File: src/rtl/fetch_queue.sv
`default_nettype none
// ============================================================================
//  Module   : fetch_queue
//  Purpose  : In-order {PC, instruction} buffer between fetch and decode with
//             valid/ready handshake, full stall and redirect flush.
//  Revision : 1.0  initial release
// ============================================================================
module fetch_queue #(
    parameter int width = 32,
    parameter int depth = 4
) (
    input  logic                     clk,
    input  logic                     reset,
    input  logic                     fetch_valid,
    input  logic [width-1:0]         pc_in,
    input  logic [width-1:0]         instr_in,
    input  logic                     flush,
    output logic                     stall_f,
    input  logic                     dec_ready,
    output logic                     dec_valid,
    output logic [width-1:0]         pc_out,
    output logic [width-1:0]         instr_out,
    output logic [$clog2(depth):0]   count
);

    localparam int AW = $clog2(depth);
    localparam int CW = AW + 1;
    localparam logic [CW-1:0]    FULL_COUNT = CW'(depth);
    localparam logic [width-1:0] NOP_INSTR  = width'(32'h0000_0013);

    logic [width-1:0] pc_mem_q    [depth];
    logic [width-1:0] instr_mem_q [depth];

    logic [AW-1:0] wr_ptr_q, wr_ptr_d;
    logic [AW-1:0] rd_ptr_q, rd_ptr_d;
    logic [CW-1:0] count_q,  count_d;

    logic full;
    logic empty;
    logic push;
    logic pop;

    assign full  = (count_q == FULL_COUNT);
    assign empty = (count_q == '0);

    // A full queue refuses the push even when decode pops in the same cycle.
    assign push = fetch_valid & ~full & ~flush;
    assign pop  = ~empty & dec_ready & ~flush;

    always_comb begin
        wr_ptr_d = wr_ptr_q;
        rd_ptr_d = rd_ptr_q;
        count_d  = count_q;
        if (flush) begin
            wr_ptr_d = '0;
            rd_ptr_d = '0;
            count_d  = '0;
        end else begin
            if (push) begin
                wr_ptr_d = wr_ptr_q + AW'(1);
            end
            if (pop) begin
                rd_ptr_d = rd_ptr_q + AW'(1);
            end
            case ({push, pop})
                2'b10:   count_d = count_q + CW'(1);
                2'b01:   count_d = count_q - CW'(1);
                default: count_d = count_q;
            endcase
        end
    end

    always_ff @(posedge clk) begin
        if (reset) begin
            wr_ptr_q <= '0;
            rd_ptr_q <= '0;
            count_q  <= '0;
        end else begin
            wr_ptr_q <= wr_ptr_d;
            rd_ptr_q <= rd_ptr_d;
            count_q  <= count_d;
        end
    end

    // Storage needs no reset: an entry is only observable once counted valid.
    always_ff @(posedge clk) begin
        if (push && !reset) begin
            pc_mem_q[wr_ptr_q]    <= pc_in;
            instr_mem_q[wr_ptr_q] <= instr_in;
        end
    end

    assign stall_f   = full;
    assign dec_valid = ~empty;
    assign count     = count_q;
    assign pc_out    = empty ? '0        : pc_mem_q[rd_ptr_q];
    assign instr_out = empty ? NOP_INSTR : instr_mem_q[rd_ptr_q];

endmodule
`default_nettype wire

File: config.mk
export PLATFORM = asap7
export DESIGN_NAME = fetch_queue
export DESIGN_NICKNAME = d
export VERILOG_FILES = /design/src/rtl/fetch_queue.sv
export SDC_FILE = /design/constraint.sdc
export NUM_CORES = 1
export LEC_CHECK = 0
export BUFFER_PORTS_ARGS = -buffer_cell BUFx2_ASAP7_75t_R
export CORE_UTILIZATION = 30
export CORNER = BC
export CTS_CLUSTER_DIAMETER = 5
export DETAILED_ROUTE_END_ITERATION = 8
export GPL_ROUTABILITY_DRIVEN = 0
export GPL_TIMING_DRIVEN = 0
export SYNTH_ARGS = -nofsm -noshare
export SYNTH_HDL_FRONTEND = slang
export SYNTH_SLANG_ARGS = --single-unit
File: constraint.sdc
# times in ps, capacitances in fF
create_clock -name clk -period 253 [get_ports clk]
set_clock_uncertainty 10 [all_clocks]
set_input_delay 0 -clock clk [delete_from_list [all_inputs] [get_ports clk]]
set_output_delay 0 -clock clk [all_outputs]
set_load 1 [all_outputs]
### Word-level counts from Yosys, hierarchy flattened

Memory sizes are Yosys's and may differ from the RTL's. A register that Yosys moved wholly into a read port is not among the register bits.
Cells that the tools add are included.

* flip-flop bits (word level): 7
* bits in latches: 0
* bits in writable memories: 256
* memory bits (read-only): 0
* input port bits: 69
* output and inout port bits: 69
* word-level logic and storage cells: 33
* memories: 2

* add/subtract/negate cells: 4
* multiply operators: 0
* div/mod/pow operators: 0
* order comparisons: 0
* equality and inequality tests: 3
* shift-type cells: 0
* multiplexer cells: 9
* bitwise logic cells: 7
* reductions and logical operators: 5

Memory list
* instr_mem_q: depth 4, width 32, read ports 1, clocked after memory_dff 1, write ports 1, line 32 `logic [width-1:0] instr_mem_q [depth];`
* pc_mem_q: depth 4, width 32, read ports 1, clocked after memory_dff 1, write ports 1, line 31 `logic [width-1:0] pc_mem_q [depth];`

Operator list (number)
* $mux W32: 2
* $mux W2: 4
* $pmux W3 S2: 1
* $add A2 B1 Y2 const B: 2
* $and A1 B1 Y1: 4
* $add A3 B1 Y3 const B: 1
* $eq A3 B3 Y1 const B: 1
* $logic_not A3 Y1: 1
* $not A1 Y1: 3
* $sub A3 B1 Y3 const B: 1
* $eq A2 B1 Y1 const B: 1
* $eq A2 B2 Y1 const B: 1
* $mux W1: 2
* $reduce_bool A2 Y1: 1
* $reduce_or A2 Y1: 1
* $logic_and A1 B1 Y1: 1
* $logic_not A1 Y1: 1

### Longest topological paths before layout

Gate-level depths: netlist of the first run.

* depth after elaboration: 7
* depth in mapped cells: 8

### Worst setup path after synthesis of the first run

Ideal clock, no wire load.

* path type: register to register
* start point: reg count_q[1], in the netlist count[1]
* end point: mem instr_mem_q[2][0]
* setup time: 15.0 ps
* arrival: 172.1 ps
* required time: 228.0 ps
* slack: 55.9 ps
* cell stages (with the launch flop): 8
* buffers on the path: 3
* clock period less this slack: 197.1 ps
* cell sequence: DFFHQNx1 > NAND2x2 > OA211x2 > BUFx3 > AND4x1 > BUFx6f > BUFx6f > OA21x2

* longest elaborated chain between the ends: 7

RTL lines
* from (decl): line 36 `logic [CW-1:0] count_q, count_d;`
* from (signal assigned): line 81 `count_q <= count_d;`
* $eq A3 B3 Y1: line 43 `assign full = (count_q == FULL_COUNT);`
* $not A1 Y1: line 47 `assign push = fetch_valid & ~full & ~flush;`
* $and A1 B1 Y1 (2 in series): line 47
* $logic_and A1 B1 Y1: line 87 `if (push && !reset) begin`
* $mux W1: line 87
* $mux W1 (not written as such): line 89 `instr_mem_q[wr_ptr_q] <= instr_in;`
* to (decl): line 32

No other way between the ends.

==> metrics.csv, run 1 <==
metric,value,unit
Tmin final,246.1,ps
clock power share,47.3,%
worst reg-to-reg setup slack,24,ps
CTS tree,built,
measured slew at the worst slew-check pin,84.06,ps
Yosys cell types,23,
"Seq/Total Area, Yosys",40.31,%
Fill cells,3169,
Die Ht,27.28,microns
M3 usage,19.03,%
PwrDens,21580,mW/mm^2
post-synthesis area per instance,0.1269,sq um
Starting Density,30.27,%
top post-synthesis cells by area,"DFFHQNx1 (40%), OA21x2 (14%), OA211x2 (8.0%), OR5x1 (7.8%), NAND2x1 (6.0%)",
Yosys top cell area share,40.31,%
Crit Path Max Fanout,10,
clock root buffer master,BUFx8,
remaining antenna violation count,0,
max_slew headroom,73.73,%
Max IR drop VDD,8120,uV
async set-reset flop share out of synthesis,0,%
max_cap viols,0,
share of layout cells above drive strength 1,55.97,%
DR WL/cell,2.501,microns
Cells after Synth,1511,
Hold/Removal Path Class,input pin to flip-flop,
first-pass GRT wire length,8699,microns
most common cell in the netlist,DFFHQNx1,
CTS sink count,265,
largest net degree at the start of global routing,14,
switching power,1.346,mW
overall power,5.597,mW
Core Area,633.2,sq um
fin crit share,97.28,%
worst setup path class,flip-flop to output port,
fmax,4.063,GHz
syn_nets,1580,
RSZ-0062 raised after global routing,yes,
status,"finished, final reports clean",
register bit total from synthesis,265,
Setup TNS,0,ps
Sw Share,24.04,%
Pint,4.251,mW
# DRC,0,
Sequential Power Share,36.3,%
Synth area leader,DFFHQNx1,
Finished Layout Cells,2361,
via count,17290,
clock latency on the worst-skew pair,70,ps
vias per cell,7.323,
Main synth FF type,DFFHQNx1,
Placement Rows,93,
GRT busiest layer,M2,
flip-flop and latch area,77.29,sq um
port bufs,136,
Placed Cells,1880,
synth warn,1,
DIE AREA,744.0,sq um
Final Setup Violations,0,
Crit path required time,243,ps
Final nets,2168,
# IOs,138,
total gr overflow,0,
Worst-path clk slew,9,ps
logic gate share of total power,16.3,%
mapped cell area,191.7,sq um
Total GRT Usage,9.314,%
vias in the first global route,15986,
Post-synth top cells,"DFFHQNx1 (265), OA21x2 (257), INVx1 (202)",
hpwl dp,3921,microns
H-tree Lvls,2,
growth of design area from synthesis to finish,35.28,%
M4 usage in global routing,2.533,%
final wirelength,5905,microns
CP endpoint kind,output port,
TritonRoute pass-1 iters,4,
Worst Path Arrival,236,ps
multi-input combinational cell area,91.24,sq um
"Slew Viols, Final",0,
GR Layer Usage M2,21.87,%
Startpoint Class,flip-flop,
clock buffer depth,3,
Chip Width,27.28,microns
postcts setup bufs,0,
Num CTS Buffers,39,
1st-iter DRT viols,337,
Lkg Pwr,181.1,nW
n_diodes,0,
Hold Fails Final Rpt,0,
kinds of logic after synthesis:
kind of cell	Yosys count	share of synthesized area (%)
AOI/OAI and AO/OA	523	28.99
xor gates and xnor gates	1	0.08367
buffers and inverters	372	12.15
DFF	265	40.31
and+or+nand+nor	350	18.47
cell type report:
class,count,share of cell area (%)
Buffer,169,6.646
Clock buffer,60,6.236
Clock inverter,10,0.4611
Inverter,203,3.452
Multi-Input combinational cell,874,35.19
Sequential cell,265,29.81
Tap cell,233,2.620
Timing Repair Buffer,547,15.59
power groups by stage:
stage               sequential (mW)  clock [mW]  combinational [mW]
global placement               2.07           0               0.704
finish                         2.03        2.65               0.915
floorplan                      2.06           0               0.589
global route                   2.04        2.72               0.955
CTS                            2.04        2.65               0.903
detailed placement             2.07           0               0.708
layer usage:
layer / part of all wire [%] / wire, microns
M2: 39 / 2294
M3: 48 / 2836
M4: 11 / 639
M5: 2.3 / 135
M6: 0 / 0
M7: 0 / 0
sequential cells by signal, indices dropped and copies added, names as in the netlist, named ones only:
| signal | flops |
|---|---|
| instr_mem_q | 128 |
| count | 3 |
| wr_ptr_q | 2 |
| rd_ptr_q | 2 |
| pc_mem_q | 128 |
critical path, cell delays in order (launching register included):
cell and delay, ps:
DFFHQNx1 40, BUFx6f 19, BUFx12f 16, BUFx12f 18, NAND2x1 6, OA211x2 25
OA21x2 19, BUFx2 15
per-stage QoR:
stage | utilization [%] | hold slack [ps] | setup slack, ps | area [sq um]
after floorplan | - | -6.420 | 55.90 | 191.7
after global placement | 32.91 | 9.194 | 36.20 | 208.4
after detailed placement | 32.91 | 9.395 | 36.01 | 208.4
after CTS | 40.35 | -38.02 | -0.5568 | 255.5
after global routing | 40.95 | 1.666 | -1.964 | 259.3
final | 40.95 | 3.773 | 6.872 | 259.3
layout by cell type (no fill, tap or decap), types with 5 or more instances in the layout:
master    Yosys  final
AND3x1        6      5
BUFx4f        0     12
BUFx16f       0     36
BUFx12f       0     13
AND2x2        5      5
INVx1       202    200
OR4x1        65     65
OR3x1         6      6
OA211x2     132    132
BUFx8         0      5
AO21x1       66     66
OR5x1       128    128
BUFx6f       24     31
DFFHQNx1    265    264
BUFx3        22     33
OA21x2      257    257
BUFx2       123    638
AOI21x1      65     65
NAND2x1     132    132
final timing paths:
path                                     endpoint            from  cells past startpoint
worst min-delay path            instr_mem_q[0][0]     instr_in[0]                      7
worst min register to register     pc_mem_q[2][9]  pc_mem_q[2][9]                      2
worst max-delay path                   pc_out[12]       flip-flop                      7
worst max register to register    pc_mem_q[0][13]        count[1]                      7
timing repair:
action	in CTS	in global routing
endpoints found under the hold margin	265	15
hold buffers	391	14
gates cloned	0	6
gates resized for setup	58	39
endpoints found under the setup margin	62	61
pin swaps	0	4
Power figures use the tool's default switching activity.
==> run 2: changes to the inputs <==
clock period = 290 ps   (was 253 ps; I/O delays follow)
==> run 2 against run 1 <==
Compared with the run above: register-to-register slack improved by 39 ps; count of clock-buffer cells in the layout did not move; non-clock buffer count shrank 6; critical endpoint is now instr_out[2]; first-iteration DRC count fell by 10%; setup slack better by 9.5 ps; sequential share of layout area is 0.46 points higher; critical path type unchanged; cell count fell by 0.25%; largest cell class unchanged; die area is the same; global-route usage about the same; largest power group unchanged; routed wire length decreased by 0.78%.
==> metrics.csv, run 2 (same netlist as run 1, synthesis figures left out) <==
metric,value,unit
# IOs,138,
Setup TNS,0,ps
logic gate share of total power,16.3,%
Hold/Removal Path Class,input pin to flip-flop,
RSZ-0062 raised after global routing,no,
Lkg Pwr,170.9,nW
Crit path required time,280,ps
H-tree Lvls,2,
growth of design area from synthesis to finish,33.19,%
Hold Fails Final Rpt,0,
clock power share,47.3,%
# DRC,0,
Max IR drop VDD,7048,uV
Tmin final,273.6,ps
clock latency on the worst-skew pair,70,ps
overall power,4.881,mW
CTS tree,built,
switching power,1.174,mW
postcts setup bufs,0,
hpwl dp,3921,microns
Startpoint Class,flip-flop,
measured slew at the worst slew-check pin,85.32,ps
Placed Cells,1880,
n_diodes,0,
fin util,40.32,%
worst reg-to-reg setup slack,63,ps
vias in the first global route,15983,
vias per cell,7.346,
1st-iter DRT viols,303,
Sequential Power Share,36.3,%
TritonRoute pass-1 iters,4,
via count,17301,
clock buffer depth,3,
Final nets,2162,
Final Setup Violations,0,
total gr overflow,0,
Crit Path Max Fanout,10,
most frequent cells in the layout,"BUFx2 (669), DFFHQNx1 (265), OA21x2 (257)",
Num CTS Buffers,39,
Worst Path Arrival,264,ps
final wirelength,5859,microns
CP endpoint kind,output port,
DR WL/cell,2.488,microns
Fill cells,3182,
fmax,3.655,GHz
worst setup path class,flip-flop to output port,
CTS sink count,265,
Starting Density,30.27,%
port bufs,136,
status,"finished, final reports clean",
"most common cell after layout, fill and taps aside",BUFx2,
first-pass GRT wire length,8698,microns
Finished Layout Cells,2355,
Chip Width,27.28,microns
Sw Share,24.05,%
Core Area,633.2,sq um
"Slew Viols, Final",0,
clock root buffer master,BUFx8,
Total GRT Usage,9.315,%
PwrDens,19120,mW/mm^2
fin crit share,94.36,%
max_cap viols,0,
largest net degree at the start of global routing,14,
Die Ht,27.28,microns
remaining antenna violation count,0,
DIE AREA,744.0,sq um
max_slew headroom,73.34,%
Placement Rows,93,
Worst-path clk slew,8,ps
share of layout cells above drive strength 1,55.70,%
Pint,3.707,mW
[run 2: cell count changes in the layout (fill, tap and decap cells not counted), moves of 6 or more]
cell     previous run  this run
BUFx3              33        22
BUFx4f             12         6
BUFx6f             31        24
BUFx2             638       669
BUFx12f            13         0
[run 2: timing repair]
action | in CTS | in global routing
hold buffers | 391 | 14
endpoints found under the hold margin | 265 | 15
endpoints found under the setup margin | 0 | 59
resized for setup | 0 | 1
[run 2: area by class of cell]
type,count,area [sq um],area share (%)
Buffer,169,14.39,5.637
Sequential cell,265,77.27,30.27
Tap cell,233,6.794,2.661
Clock inverter,10,1.196,0.4683
Clock buffer,60,16.17,6.334
Inverter,203,8.908,3.489
Timing Repair Buffer,541,39.44,15.45
Multi-Input combinational cell,874,91.13,35.69
[run 2: through the flow]
stage                     hold slack [ps]  worst slack [ps]  instance area (sq um)
after global placement              9.194             73.20                  208.4
after detailed placement            9.395             73.01                  208.4
after CTS                          -39.65            0.2905                  254.3
after global routing                1.666             6.659                  255.3
after floorplan                    -6.420             92.90                  191.7
final                               3.465             16.37                  255.3
[run 2: power groups by stage]
stage | sequential [mW] | clock (mW) | combinational (mW)
3_5_place_dp | 1.81 | 0 | 0.618
4_1_cts | 1.78 | 2.31 | 0.787
6_report | 1.77 | 2.31 | 0.796
3_3_place_gp | 1.81 | 0 | 0.614
2_1_floorplan | 1.80 | 0 | 0.514
5_1_grt | 1.78 | 2.37 | 0.831
[run 2: layer usage]
layer	up-vias	wire (microns)	track usage, %
M4	164	625	2.465
M3	1161	2805	19.00
M7	-	0	0
M2	9435	2287	21.96
M5	0	140	1.812
M1	6541	-	-
M6	0	0	0
[run 2: critical path: stages, from the launching register on]
cell and delay (ps):
DFFHQNx1 50, AND3x1 43, INVx2 26, BUFx2 33, OA21x2 21, BUFx2 15
[run 2: path summary, 6_finish.rpt]
kind                    from           endpoint  cells past startpoint
min              instr_in[0]  instr_mem_q[0][0]                      7
min reg2reg  pc_mem_q[2][19]    pc_mem_q[2][19]                      2
max                 count[1]       instr_out[2]                      5
max reg2reg         count[1]    pc_mem_q[0][13]                      7
